===== config.mk =====
export PLATFORM = asap7
export DESIGN_NAME = iterative_divider
export DESIGN_NICKNAME = d
export VERILOG_FILES = /design/src/rtl/div_pkg.sv /design/src/rtl/div_step.sv /design/src/rtl/iterative_divider.sv
export SDC_FILE = /design/constraint.sdc
export NUM_CORES = 1
export LEC_CHECK = 0
export BUFFER_PORTS_ARGS = -buffer_cell BUFx4_ASAP7_75t_R
export CAP_MARGIN = 20
export CORE_MARGIN = 2
export CORE_UTILIZATION = 35
export CORNER = BC
export DETAILED_ROUTE_END_ITERATION = 10
export GPL_TIMING_DRIVEN = 0
export PLACE_DENSITY_LB_ADDON = 0.05
export SLEW_MARGIN = 10
export SYNTH_ARGS = -nofsm -noshare
export SYNTH_HDL_FRONTEND = slang
export SYNTH_SLANG_ARGS = --single-unit
export TNS_END_PERCENT = 20

===== constraint.sdc =====
# times in ps, capacitances in fF
create_clock -name Clk -period 480 [get_ports Clk]
set_input_delay 96 -clock Clk [delete_from_list [all_inputs] [get_ports Clk]]
set_output_delay 96 -clock Clk [all_outputs]
set_load 0.5 [all_outputs]

===== src/rtl/div_pkg.sv =====
// rtl/div_pkg.sv - shared types and constants for the iterative divider
package div_pkg;

    localparam int DIV_WIDTH = 32;

    // Edges from the accept cycle (counted as 1) until Out_Valid is seen.
    localparam int DIV_LATENCY = DIV_WIDTH + 3;

    localparam logic [DIV_WIDTH-1:0] DIV_ZERO_QUOT = '1;

    typedef enum logic [2:0] {
        IDLE = 3'd0,
        PREP = 3'd1,
        ITER = 3'd2,
        FIX  = 3'd3,
        DONE = 3'd4
    } div_state_t;

endpackage


===== src/rtl/div_step.sv =====
// rtl/div_step.sv - one combinational radix-2 non-restoring division step
//
// Ports:
//   p      : current signed partial remainder (WIDTH+1 bits, two's complement)
//   a_msb  : dividend bit shifted into the partial remainder this step
//   d      : divisor magnitude (unsigned)
//   p_next : partial remainder after shift and add/subtract
//   q_bit  : quotient bit produced by this step
module div_step #(
    parameter int WIDTH = 32
) (
    input  logic [WIDTH:0]   p,
    input  logic             a_msb,
    input  logic [WIDTH-1:0] d,
    output logic [WIDTH:0]   p_next,
    output logic             q_bit
);

    logic [WIDTH:0] shifted;
    logic [WIDTH:0] d_ext;

    // The shifted value can exceed WIDTH+1 bits, but the add/sub result
    // always lies in [-d, d), so wrapping arithmetic yields the right value.
    assign shifted = {p[WIDTH-1:0], a_msb};
    assign d_ext   = {1'b0, d};
    assign p_next  = p[WIDTH] ? (shifted + d_ext) : (shifted - d_ext);
    assign q_bit   = ~p_next[WIDTH];

endmodule


===== src/rtl/iterative_divider.sv =====
// rtl/iterative_divider.sv - sequential radix-2 non-restoring integer divider
//
// Ports:
//   Clk, Rst_n             : clock (rising edge), asynchronous active-low reset
//   In_Valid / In_Ready    : operand handshake; Dividend, Divisor, Sign captured on accept
//   Sign                   : 1 = two's-complement operands, 0 = unsigned
//   Out_Valid / Out_Ready  : result handshake; results held stable while stalled
//   Quotient, Remainder    : truncated-toward-zero quotient, dividend-signed remainder
//   Div_By_Zero, Overflow  : status flags, meaningful only with Out_Valid
module iterative_divider
    import div_pkg::*;
#(
    parameter int WIDTH = 32
) (
    input  logic             Clk,
    input  logic             Rst_n,
    input  logic             In_Valid,
    output logic             In_Ready,
    input  logic [WIDTH-1:0] Dividend,
    input  logic [WIDTH-1:0] Divisor,
    input  logic             Sign,
    output logic             Out_Valid,
    input  logic             Out_Ready,
    output logic [WIDTH-1:0] Quotient,
    output logic [WIDTH-1:0] Remainder,
    output logic             Div_By_Zero,
    output logic             Overflow
);

    localparam int CW = $clog2(WIDTH);

    div_state_t state, state_nxt;

    logic             rdy;
    logic [WIDTH-1:0] dvd_q, dvs_q;
    logic             sign_q;
    logic             q_neg, r_neg, ovf_q;
    logic [WIDTH:0]   p_q;
    logic [WIDTH-1:0] a_q;
    logic [WIDTH-1:0] d_mag;
    logic [CW-1:0]    cnt;

    logic [WIDTH-1:0] mag_dvd, mag_dvs;
    logic [WIDTH:0]   p_step, p_fix;
    logic             q_bit;
    logic             accept;

    assign accept   = In_Valid && rdy;
    assign In_Ready = rdy;
    assign Out_Valid = (state == DONE);

    // Magnitude of the most-negative value wraps to itself, which is the
    // correct unsigned magnitude, so no extra bit is needed here.
    assign mag_dvd = (sign_q && dvd_q[WIDTH-1]) ? -dvd_q : dvd_q;
    assign mag_dvs = (sign_q && dvs_q[WIDTH-1]) ? -dvs_q : dvs_q;

    // Final correction: a negative partial remainder is restored once.
    assign p_fix = p_q[WIDTH] ? (p_q + {1'b0, d_mag}) : p_q;

    div_step #(.WIDTH(WIDTH)) u_step (
        .p      (p_q),
        .a_msb  (a_q[WIDTH-1]),
        .d      (d_mag),
        .p_next (p_step),
        .q_bit  (q_bit)
    );

    always_comb begin
        state_nxt = state;
        case (state)
            IDLE: if (accept) state_nxt = PREP;
            PREP: state_nxt = (dvs_q == '0) ? DONE : ITER;
            ITER: if (cnt == '0) state_nxt = FIX;
            FIX:  state_nxt = DONE;
            DONE: if (Out_Ready) state_nxt = IDLE;
            default: state_nxt = IDLE;
        endcase
    end

    always_ff @(posedge Clk or negedge Rst_n) begin
        if (!Rst_n) begin
            state       <= IDLE;
            rdy         <= 1'b0;
            dvd_q       <= '0;
            dvs_q       <= '0;
            sign_q      <= 1'b0;
            q_neg       <= 1'b0;
            r_neg       <= 1'b0;
            ovf_q       <= 1'b0;
            p_q         <= '0;
            a_q         <= '0;
            d_mag       <= '0;
            cnt         <= '0;
            Quotient    <= '0;
            Remainder   <= '0;
            Div_By_Zero <= 1'b0;
            Overflow    <= 1'b0;
        end else begin
            state <= state_nxt;
            // Registered ready keeps In_Ready low for the first cycle after reset.
            rdy   <= (state_nxt == IDLE);
            case (state)
                IDLE: begin
                    if (accept) begin
                        dvd_q  <= Dividend;
                        dvs_q  <= Divisor;
                        sign_q <= Sign;
                    end
                end
                PREP: begin
                    q_neg <= sign_q && (dvd_q[WIDTH-1] ^ dvs_q[WIDTH-1]);
                    r_neg <= sign_q && dvd_q[WIDTH-1];
                    ovf_q <= sign_q && (dvd_q == {1'b1, {(WIDTH-1){1'b0}}})
                                    && (dvs_q == '1);
                    p_q   <= '0;
                    a_q   <= mag_dvd;
                    d_mag <= mag_dvs;
                    cnt   <= CW'(WIDTH - 1);
                    if (dvs_q == '0) begin
                        Quotient    <= '1;
                        Remainder   <= dvd_q;
                        Div_By_Zero <= 1'b1;
                        Overflow    <= 1'b0;
                    end
                end
                ITER: begin
                    p_q <= p_step;
                    a_q <= {a_q[WIDTH-2:0], q_bit};
                    cnt <= cnt - 1'b1;
                end
                FIX: begin
                    Quotient    <= q_neg ? -a_q : a_q;
                    Remainder   <= r_neg ? -p_fix[WIDTH-1:0] : p_fix[WIDTH-1:0];
                    Div_By_Zero <= 1'b0;
                    Overflow    <= ovf_q;
                end
                default: ;
            endcase
        end
    end

endmodule


# Word level (Yosys, flattened, before mapping)
# Cells that the tools add are included.
# word_totals
ff_bits	240
out_inout_bits	68
elab_cells	69
# op_classes
n_addsub	8
n_eq_ne	7
mux	22
bitwise_logic	2
n_reduce_logical	14
# ops
operator	n
32-bit two-way mux	7
32-bit case mux with 2 select lines	3
32-bit negation	4
33-bit case mux with 2 select lines	1
32-bit equality test (second input constant)	2
33-bit by 32-bit adder with 33-bit output	1
33-bit two-way mux	1
33-bit by 32-bit subtractor with 33-bit output	1
32-bit adder	1
32-bit zero test	1
3-bit case mux with 5 select lines	1
3-bit two-way mux	4
5-bit case mux with 2 select lines	1
3-bit by 2-bit equality test with 1-bit output (second input constant)	2
1-bit logical AND	6
3-bit zero test	2
5-bit zero test	1
5-bit by 1-bit subtractor with 5-bit output (second input constant)	1
1-bit case mux with 2 select lines	2
2-bit AND reduction	2
2-bit nonzero test	2
3-bit by 1-bit equality test with 1-bit output (second input constant)	1
3-bit equality test (second input constant)	1
1-bit two-way mux	2
other kinds (3)	3

# Logic depth before layout (Yosys ltp)
# Gate-level depths: netlist of the first run.
# depth
ltp_word	5
ltp_mapped	16

# Modules after synthesis
# A second synthesis of the first run with hierarchy kept.
# hier_totals
hier_cells	2334
area_unflattened_um2	309.781
# modules_own_cells
module	instances	cells_per_inst	area_per_inst_um2
iterative_divider	1	1947	264.569
div_step	1	387	45.213

# Least setup slack after synthesis of the first run
# Ideal clock, no wire load.
# synth_timing
path_type	reg2reg
start	reg p_q[1]
end	reg Remainder[31]
setup_time_ps	14.7
t_arrival_ps	412.0
path_slack_ps	53.2
stages_incl_launch_ff	15
period_less_slack_ps	426.8
path_cell_list	DFFASRHQNx1 > BUFx2 > INVx1 > FAx1 > MAJx2 > OA21x2 > OA211x2 > OR5x1 > OR4x2 > AOI211x1 > AND5x2 > AND4x2 > AND4x1 > OA211x2 > OA31x2
# synth_between
elab_chain_cells	5
# synth_rtl
element	line	rtl
from (decl)	iterative_divider.sv:38	logic [WIDTH:0] p_q;
from (signal assigned)	iterative_divider.sv:127	p_q <= p_step;
32-bit adder	iterative_divider.sv:58	assign p_fix = p_q[WIDTH] ? (p_q + {1'b0, d_mag}) : p_q;
32-bit two-way mux *	iterative_divider.sv:58	
32-bit negation	iterative_divider.sv:133	Remainder <= r_neg ? -p_fix[WIDTH-1:0] : p_fix[WIDTH-1:0];
32-bit two-way mux *	iterative_divider.sv:133	
32-bit case mux with 2 select lines *	iterative_divider.sv:102	case (state)
to (signal assigned)	iterative_divider.sv:121	Remainder <= dvd_q;
to (signal assigned)	iterative_divider.sv:133	
to (decl)	iterative_divider.sv:25	output logic [WIDTH-1:0] Remainder,
# Every way passes the cells marked *; elsewhere a longest branch is shown, timed or not.
# A chain may end at the register's enable or synchronous reset.

# Final worst setup path of the first run
# Ends and elaborated chain as after synthesis.

==> results of run 1 <==
[report_power, final]
part	internal [mW]	switching, mW	leakage (nW)	total [mW]
sequential	1.28	0.448	27.4	1.73
combinational	3.45	3.46	174	6.92
clock	0.335	0.314	6.07	0.649
[final cells by class]
class                           count  area, um2  area share (%)
Buffer                            190      14.77           4.088
Clock buffer                       23      5.657           1.566
Clock inverter                      6      1.239          0.3430
Inverter                          159      6.969           1.929
Multi-Input combinational cell   1850      207.9           57.56
Sequential cell                   240      90.98           25.18
Tap cell                          278      8.106           2.244
Tie cell                          240      10.50           2.906
Timing Repair Buffer              141      15.12           4.185
[cell families (layout without fill, tap and decap cells)]
kind of cell | Yosys count | count (layout) | synth area share [%]
and+or+nand+nor | 848 | 848 | 25.03
AOI/OAI and AO/OA | 733 | 733 | 26.58
buffers and inverters | 349 | 519 | 6.779
DFF | 240 | 240 | 28.37
xor gates and xnor gates | 238 | 238 | 11.92
adders and majority gates | 31 | 31 | 1.314
other | 1 | 240 | 0.01364
[worst max-delay path, cell delays in order (launching register included)]
cell and delay, ps:
DFFASRHQNx1 56, BUFx2 34, INVx1 16, FAx1 22, MAJx2 29, OAI21x1 17, AOI211x1 30, BUFx6f 22
OA21x2 17, BUFx2 21, OA22x2 23, AND5x1 23, NOR2x1 21, AND4x2 38, AND4x1 28, OA211x2 21
OA31x2 19
[sequential cells by signal, indices dropped and copies added, names as in the netlist, 3 cells and up]
signal and count:
p_q 33, dvs_q 32, d_mag 32, dvd_q 32, Remainder 32, Quotient 32
a_q 32, state 3, cnt 5
[how the worst min path moves through the flow]
stage,startpoint,end,slack [ps],cells past startpoint
2_1_floorplan,Quotient[11],Quotient[11],37,1
3_3_place_gp,Quotient[7],Quotient[7],38,1
3_5_place_dp,Quotient[6],Quotient[6],39,1
4_1_cts,Rst_n,p_q[29],18,1
5_1_grt,Rst_n,p_q[29],22,1
6_report,Rst_n,p_q[29],24,1
[through the flow]
stage	power (mW)	area (um2)	util, %	hold slack (ps)	cells
6_report	9.293	361.3	39.93	24.25	3127
4_1_cts	9.283	361.0	39.91	17.94	3125
5_1_grt	9.607	361.3	39.93	21.85	3127
2_1_floorplan	7.435	331.1	-	37.21	2679
3_5_place_dp	8.628	354.1	39.14	38.67	3096
3_3_place_gp	8.599	353.1	39.03	38.44	3093
[cell usage in the layout (no fill, tap or decap), drive strengths merged, types with 29 or more instances in the layout]
cell / count
BUF: 354
AO21: 307
DFFASRHQN: 240
TIEHI: 240
XNOR2: 167
INV: 162
NOR2: 141
AND2: 127
AND3: 104
OR3: 103
NAND2: 94
OA21: 75
AND4: 75
XOR2: 71
OR2: 67
OA211: 61
OR4: 59
OAI22: 49
OAI21: 45
AOI22: 33
AOI21: 31
AND5: 31
MAJ: 29
[per-layer routing]
layer / vias up / part of all wire [%]
M4: 146 / 7.2
M1: 9253 / -
M5: 0 / 1.9
M2: 15410 / 41
M3: 1423 / 49
M7: - / 0
M6: 0 / 0
[repair_timing]
item | 4_1_cts | 5_1_grt
setup buffers | 0 | 2
hold buffers | 0 | 0
setup endpoints to repair | 0 | 1
==> impl_metrics.json, run 1 <==
{
  "crit_start": "p_q[1]",
  "die_width_um": 34.27,
  "fp.coreArea_um2": 904.7,
  "synthCells": 2440,
  "overflow": 0,
  "htreeDepth": 1,
  "finClkSkew_ps": 7.312,
  "wl_m3_mm": 5.334,
  "relSlewSlack_pct": 28.91,
  "critical_path_class": "reg2reg",
  "status": "complete, no violations",
  "finalCritPeriodShare_pct": 96.13,
  "synth_top_area_cell": "DFFASRHQNx1",
  "power_per_cell_area_mw_per_mm2": 25720,
  "yosysMostFrequentCell": "AO21x1",
  "min_period_ps": 461.4,
  "endpoint": "Remainder[31]",
  "postRouteAntennaNets": 0,
  "yosysWarnings": 1,
  "hold_path_class": "in2async",
  "ys_seq_elements": 240,
  "crit_arrival_ps": 512,
  "clock_sinks": 240,
  "io_buffers": 136,
  "async_flop_share_pct": 100.0,
  "drc": 0,
  "synthTopCellsByCount": "AO21x1, DFFASRHQNx1, XNOR2x2",
  "first_global_vias": 22600,
  "diodes": 0,
  "ys_seq_area_share_pct": 28.37,
  "crit_required_ps": 530,
  "clkTransAtPathRegs_ps": 15,
  "die_area_mm2": 0.001174,
  "placement_rows": 111,
  "vias": 26230,
  "r2r_setup_slack_ps": 19,
  "drt_wl_total_mm": 10.80,
  "final_max_slew_viol_count": 0,
  "grt_max_degree": 86,
  "cellLeakagePower_nw": 207.8,
  "peakVddDrop_mv": 5.081,
  "cts_tree": "done",
  "post_cts_resized": 0,
  "tns_ps": 0,
  "busiest_layer": "M2",
  "grt_util_m4_pct": 1.902,
  "dpl_worst_slack_ps": 18.87,
  "grtUsageTotal_pct": 10.50,
  "postSynthAreaPerCell_um2": 0.1314,
  "endpoint_kind": "flop",
  "grt_pass1_wl_mm": 15.19,
  "syn-cell-area_um2": 320.7,
  "cts_made_buffers": 17,
  "ys.flop_type": "DFFASRHQNx1",
  "r2r-end": "Remainder[31]",
  "nNetsFinal": 2910,
  "clockBufferDepth": 3,
  "syn_to_final_growth_pct": 12.65,
  "rr_startpoint": "p_q[1]",
  "wl_per_cell_um": 3.453,
  "fillers": 4691,
  "grtUsagem3_pct": 21.92,
  "root_buffer": "BUFx8",
  "startpoint_type": "flop",
  "vias_per_cell": 8.389,
  "drive_above_1_share_pct": 35.91,
  "insertion_delay_ps": 69,
  "detailed_place_hpwl_mm": 8.657,
  "max_freq_ghz": 2.167,
  "routabilityCongestion": 0.6044,
  "ff2ff_path_depth": 16,
  "final-hold-violation-count": 0,
  "synth.top_cell.area_share_pct": 28.37,
  "initial_core_util_pct": 35.45,
  "ys_types": 52,
  "dr.pass1.iters": 6,
  "globalRoutem2Util_pct": 25.53,
  "m4_length_um": 776,
  "ios": 137,
  "path_max_fanout": 10,
  "synth.area.top_cells": "DFFASRHQNx1, AO21x1, XNOR2x2",
  "cap_viol_max_count": 0,
  "wl_m2_mm": 4.476,
  "rsz0062_at_grt": "no",
  "setup_violations": 0,
  "drtIter0Drc": 610,
  "worst_pin_slew_ps": 227.5,
  "dieHeight_um": 34.27,
  "setup_ws_ps": 18.57
}
No activity file was read; power rests on OpenSTA's default activity.
==> inputs of run 2 (changes only) <==
ABC_AREA = 1   (was default)
==> impl_metrics.json, run 2 <==
{
  "status": "complete, no violations",
  "drc": 0,
  "setup_violations": 0,
  "grt_pass1_wl_mm": 14.02,
  "cp.buffers_inverters": 2,
  "cts_made_buffers": 17,
  "intPower_mw": 4.713,
  "comb_power_share_pct": 76.0,
  "p_seq_share_pct": 17.1,
  "postRouteAntennaNets": 0,
  "worst_pin_slew_ps": 222.6,
  "vias_per_cell": 7.266,
  "synth.top_cell.area_share_pct": 27.71,
  "crit_arrival_ps": 456,
  "grtUsageTotal_pct": 9.586,
  "overflow": 0,
  "setup_ws_ps": 75.21,
  "async_flop_share_pct": 100.0,
  "clkTransAtPathRegs_ps": 13,
  "ios": 137,
  "ys.flop_type": "DFFASRHQNx1",
  "power_per_cell_area_mw_per_mm2": 25860,
  "io_buffers": 136,
  "detailed_place_hpwl_mm": 8.104,
  "rsz0062_at_grt": "no",
  "layout_commonest_cell": "NOR2x1",
  "final_max_slew_viol_count": 0,
  "p_switching_mw": 4.818,
  "critPathTopFamily": "simple AND/OR/NAND/NOR gates",
  "largest_reg_flops": 33,
  "drive_above_1_share_pct": 23.41,
  "grt_max_degree": 73,
  "relSlewSlack_pct": 30.43,
  "cts_tree": "done",
  "fp.coreArea_um2": 924.3,
  "initial_core_util_pct": 35.53,
  "switching_share_pct": 50.55,
  "clockPowerShare_pct": 6.9,
  "root_buffer": "BUFx8",
  "startpoint_type": "flop",
  "clockBufferDepth": 3,
  "post_cts_resized": 0,
  "cts_setup_buffers": 0,
  "peakVddDrop_mv": 6.240,
  "synthCells": 2714,
  "dr.pass1.iters": 4,
  "synthTopCellsByCount": "NOR2x1, INVx1, NAND2x1",
  "critical_path_class": "reg2reg",
  "endpoint_kind": "flop",
  "finalCritPeriodShare_pct": 84.33,
  "syn_to_final_growth_pct": 12.26,
  "synth.area.top_cells": "DFFASRHQNx1, NOR2x1, NAND2x1",
  "crit_path_frequent_cell": "NAND2x1",
  "clock_sinks": 240,
  "yosysWarnings": 1,
  "ys_seq_elements": 240,
  "max_freq_ghz": 2.470,
  "crit_required_ps": 531,
  "path_max_fanout": 7,
  "dpl_worst_slack_ps": 80.94,
  "nNetsFinal": 3182,
  "cellLeakagePower_nw": 206.9,
  "first_global_vias": 21950,
  "final_cell_mix": "NOR2x1, INVx1, NAND2x1",
  "drt_wl_total_mm": 9.780,
  "min_period_ps": 404.8,
  "insertion_delay_ps": 73,
  "fillers": 4922,
  "cpPeakStageDelay_ps": 49,
  "dieHeight_um": 34.63,
  "placement_rows": 112,
  "largest_register": "p_q",
  "hold_path_class": "in2async",
  "die_area_mm2": 0.001199,
  "syn-cell-area_um2": 328.4,
  "drtIter0Drc": 368,
  "critPathSlowestCell": "FAx1",
  "die_width_um": 34.63,
  "hold_ws_ps": 26.37,
  "postSynthAreaPerCell_um2": 0.1210,
  "ys_types": 43,
  "vias": 24730,
  "path_cells": "BUFx2 > INVx1 > FAx1 > AO21x1 > NAND2x1 > NOR2x1 > NAND2x1 > NOR2x1 > NAND2x2 > NOR3x1 > AOI21x1 > NOR3x1 > NAND3x1 > OAI21x1 > NAND2x1 > OAI21x1 > NAND2x1",
  "tns_ps": 0,
  "cap_viol_max_count": 0,
  "cts_hold_buf": 0,
  "wl_m2_mm": 4.148,
  "wl_per_cell_um": 2.874,
  "final-hold-violation-count": 0,
  "yosysMostFrequentCell": "NOR2x1",
  "ys_seq_area_share_pct": 27.71,
  "finClkSkew_ps": 10.37,
  "wl_m3_mm": 4.572,
  "m4_length_um": 825,
  "final_util_pct": 39.88,
  "synth_top_area_cell": "DFFASRHQNx1",
  "diodes": 0,
  "htreeDepth": 1,
  "routabilityCongestion": 0.5915
}
-- run 2: changes by cell type after synthesis, sizes merged, moves of 122 or more --
cell | previous run | this run
AOI21 | 31 | 189
NOR2 | 141 | 405
INV | 159 | 378
XNOR2 | 167 | 45
OAI21 | 45 | 193
NAND2 | 94 | 308
-- run 2: worst reg2reg max path, stage by stage (launching register included) --
cell and delay, ps:
DFFASRHQNx1 38, BUFx2 24, INVx1 19, FAx1 49
AO21x1 26, NAND2x1 19, NOR2x1 16, NAND2x1 18
NOR2x1 18, NAND2x2 16, NOR3x1 22, AOI21x1 24
NOR3x1 24, NAND3x1 31, OAI21x1 13, NAND2x1 11
OAI21x1 11, NAND2x1 9
-- run 2: worst paths after layout --
check	from	slack, ps	end	depth (start not counted)
max	p_q[1]	75	Remainder[30]	17
min	Rst_n	26	p_q[28]	1
max reg2reg	p_q[1]	75	Remainder[30]	17
min reg2reg	Remainder[11]	39	Remainder[11]	1
max in group asynchronous	Rst_n	252	dvs_q[1]	4
min in group Clk	Remainder[11]	39	Remainder[11]	1
-- run 2: layout make-up --
cell class | instances | area (um2) | area share [%]
Buffer | 144 | 11.36 | 3.081
Tie cell | 240 | 10.50 | 2.848
Clock buffer | 26 | 6.080 | 1.649
Inverter | 378 | 16.77 | 4.549
Clock inverter | 4 | 0.6269 | 0.1701
Sequential cell | 240 | 90.98 | 24.68
Timing Repair Buffer | 139 | 14.89 | 4.039
Multi-Input combinational cell | 1951 | 209.2 | 56.76
Tap cell | 281 | 8.194 | 2.223
-- run 2: cell families (layout without fill, tap and decap cells) --
| group | count (synthesis) | count (layout) | share of synthesized area [%] |
|---|---|---|---|
| other | 1 | 240 | 0.01332 |
| and+or+nand+nor | 984 | 984 | 28.06 |
| AOI/OAI and AO/OA | 746 | 746 | 24.89 |
| xor gates and xnor gates | 210 | 210 | 10.28 |
| DFF | 240 | 240 | 27.71 |
| adders and majority gates | 11 | 11 | 0.4840 |
| buffers and inverters | 522 | 691 | 8.565 |
-- run 2: power groups by stage --
| stage | Sequential, mW | Combinational (mW) | Clock [mW] |
|---|---|---|---|
| 3_5_place_dp | 1.65 | 7.25 | 0 |
| 5_1_grt | 1.65 | 7.57 | 0.695 |
| 4_1_cts | 1.63 | 7.27 | 0.671 |
| 2_1_floorplan | 1.55 | 6.22 | 0 |
| 3_3_place_gp | 1.65 | 7.22 | 0 |
| 6_report | 1.63 | 7.24 | 0.660 |
-- run 2: through the flow --
stage               cell area, um2  total power [mW]  instances
floorplan                    338.8             7.774       2953
global placement             360.9             8.869       3370
detailed placement           361.9             8.900       3373
CTS                          368.6             9.571       3403
global route                 368.6             9.913       3403
finish                       368.6             9.531       3403
-- run 2: per-layer routing --
metal	vias to the layer above	part of all wire, %	global-route usage [%]
M7	-	0	0
M6	0	0	0
M5	0	2.4	1.414
M4	128	8.4	2.580
M3	1143	47	18.96
M2	14200	42	23.66
M1	9252	-	-
==> inputs of run 3 (changes only) <==
clock period = 370 ps   (was 480 ps; I/O delays follow)
==> impl_metrics.json, run 3 (synthesis results as in run 2) <==
{
  "switching_share_pct": 50.21,
  "clockBufferDepth": 3,
  "layout_commonest_cell": "NOR2x1",
  "nNetsFinal": 3242,
  "critPathTopFamily": "compound AO/OA/AOI/OAI gates",
  "dpl_worst_slack_ps": -29.06,
  "ios": 137,
  "final_util_pct": 40.68,
  "initial_core_util_pct": 35.53,
  "final_max_slew_viol_count": 0,
  "largest_reg_flops": 33,
  "setup_ws_ps": 5.558,
  "place_area_um2": 361.9,
  "io_buffers": 136,
  "dp_cells": 3373,
  "tns_ps": 0,
  "drt_wl_total_mm": 9.933,
  "status": "complete, no violations",
  "final_cell_mix": "NOR2x1, INVx1, NAND2x1",
  "startpoint_type": "flop",
  "cts_made_buffers": 17,
  "relSlewSlack_pct": 28.38,
  "drc": 0,
  "endpoint_kind": "flop",
  "vias_per_cell": 7.252,
  "die_width_um": 34.63,
  "grtUsageTotal_pct": 9.697,
  "fillers": 4939,
  "clock_sinks": 240,
  "htreeDepth": 1,
  "setup_violations": 0,
  "crit_path_frequent_cell": "OAI21x1",
  "diodes": 0,
  "vias": 25110,
  "die_area_mm2": 0.001199,
  "comb_power_share_pct": 76.7,
  "critPathSlowestCell": "DFFASRHQNx1",
  "rsz0062_at_grt": "yes",
  "root_buffer": "BUFx8",
  "final-hold-violation-count": 0,
  "dieHeight_um": 34.63,
  "cap_viol_max_count": 0,
  "path_cells": "BUFx4f > AND4x2 > NAND2x1 > OAI21x1 > NAND2x2 > BUFx3 > OAI21x1 > INVx1 > OAI21x1 > NAND2x1 > NOR2x2 > AOI21x1 > OAI21x1 > INVx1 > NAND2x1 > OAI21x1 > AOI21x1 > INVx2 > NAND2x2",
  "cellLeakagePower_nw": 214.5,
  "p_switching_mw": 6.367,
  "cts_tree": "done",
  "grt_max_degree": 73,
  "min_period_ps": 364.4,
  "wl_per_cell_um": 2.868,
  "first_global_vias": 22100,
  "intPower_mw": 6.313,
  "path_max_fanout": 9,
  "critical_path_class": "reg2reg",
  "finalCritPeriodShare_pct": 98.50,
  "peakVddDrop_mv": 8.196,
  "largest_register": "p_q",
  "routabilityCongestion": 0.5915,
  "syn_to_final_growth_pct": 14.49,
  "dr.pass1.iters": 4,
  "stdcell_count": 3463,
  "overflow": 0,
  "hold_path_class": "in2reg",
  "crit_required_ps": 424,
  "drive_above_1_share_pct": 25.77,
  "cpPeakStageDelay_ps": 41,
  "final_area_um2": 375.9,
  "crit_arrival_ps": 418,
  "placement_rows": 112,
  "insertion_delay_ps": 73,
  "worst_pin_slew_ps": 229.2,
  "detailed_place_hpwl_mm": 8.104,
  "cp.buffers_inverters": 5,
  "max_freq_ghz": 2.744,
  "power_per_cell_area_mw_per_mm2": 33730,
  "postRouteAntennaNets": 0,
  "clkTransAtPathRegs_ps": 13,
  "finClkSkew_ps": 10.72,
  "drtIter0Drc": 384,
  "p_seq_share_pct": 16.5,
  "grt_pass1_wl_mm": 14.16,
  "fp.coreArea_um2": 924.3,
  "clockPowerShare_pct": 6.8
}
run 3: routing by layer:
layer	wire, um	GRT usage (%)
M2	4178	23.79
M3	4706	19.42
M4	824	2.506
M5	224	1.371
M6	0	0
M7	0	0
run 3: stage by stage:
stage,power [mW],hold slack [ps]
floorplan,10.09,36.79
global placement,11.51,38.06
detailed placement,11.55,38.42
CTS,12.55,8.027
global route,13.18,13.33
finish,12.68,18.34
run 3: layout make-up:
class | count | area [um2] | share of cell area, %
repair buffers | 199 | 20.24 | 5.383
clock buffers | 26 | 6.080 | 1.617
flip-flops and latches | 240 | 90.98 | 24.20
plain buffers | 144 | 11.75 | 3.126
well taps | 281 | 8.194 | 2.180
clock inverters | 4 | 0.6269 | 0.1668
inverters | 378 | 16.96 | 4.510
multi-input cells | 1951 | 210.6 | 56.02
tie cells | 240 | 10.50 | 2.792
run 3: final timing paths:
check | from | end | slack (ps) | depth (start not counted)
worst max-delay path | d_mag[7] | p_q[32] | 6 | 19
worst min-delay path | Divisor[7] | dvs_q[7] | 18 | 2
worst max register to register | d_mag[7] | p_q[32] | 6 | 19
worst min register to register | Remainder[11] | Remainder[11] | 39 | 1
max in group asynchronous | Rst_n | dvs_q[25] | 146 | 5
min in group asynchronous | Rst_n | p_q[28] | 18 | 2
run 3: power groups by stage:
stage / clock, mW / sequential (mW) / combinational (mW)
floorplan: 0 / 2.01 / 8.07
global placement: 0 / 2.14 / 9.36
detailed placement: 0 / 2.14 / 9.41
CTS: 0.870 / 2.10 / 9.58
global route: 0.902 / 2.13 / 10.1
finish: 0.857 / 2.09 / 9.73
run 3: what timing repair did:
action	4_1_cts	5_1_grt
endpoints found under the setup margin	36	28
pin swaps	11	54
hold endpoints to repair	4	0
setup buffers	22	37
hold buffers	1	0
resized for setup	19	31
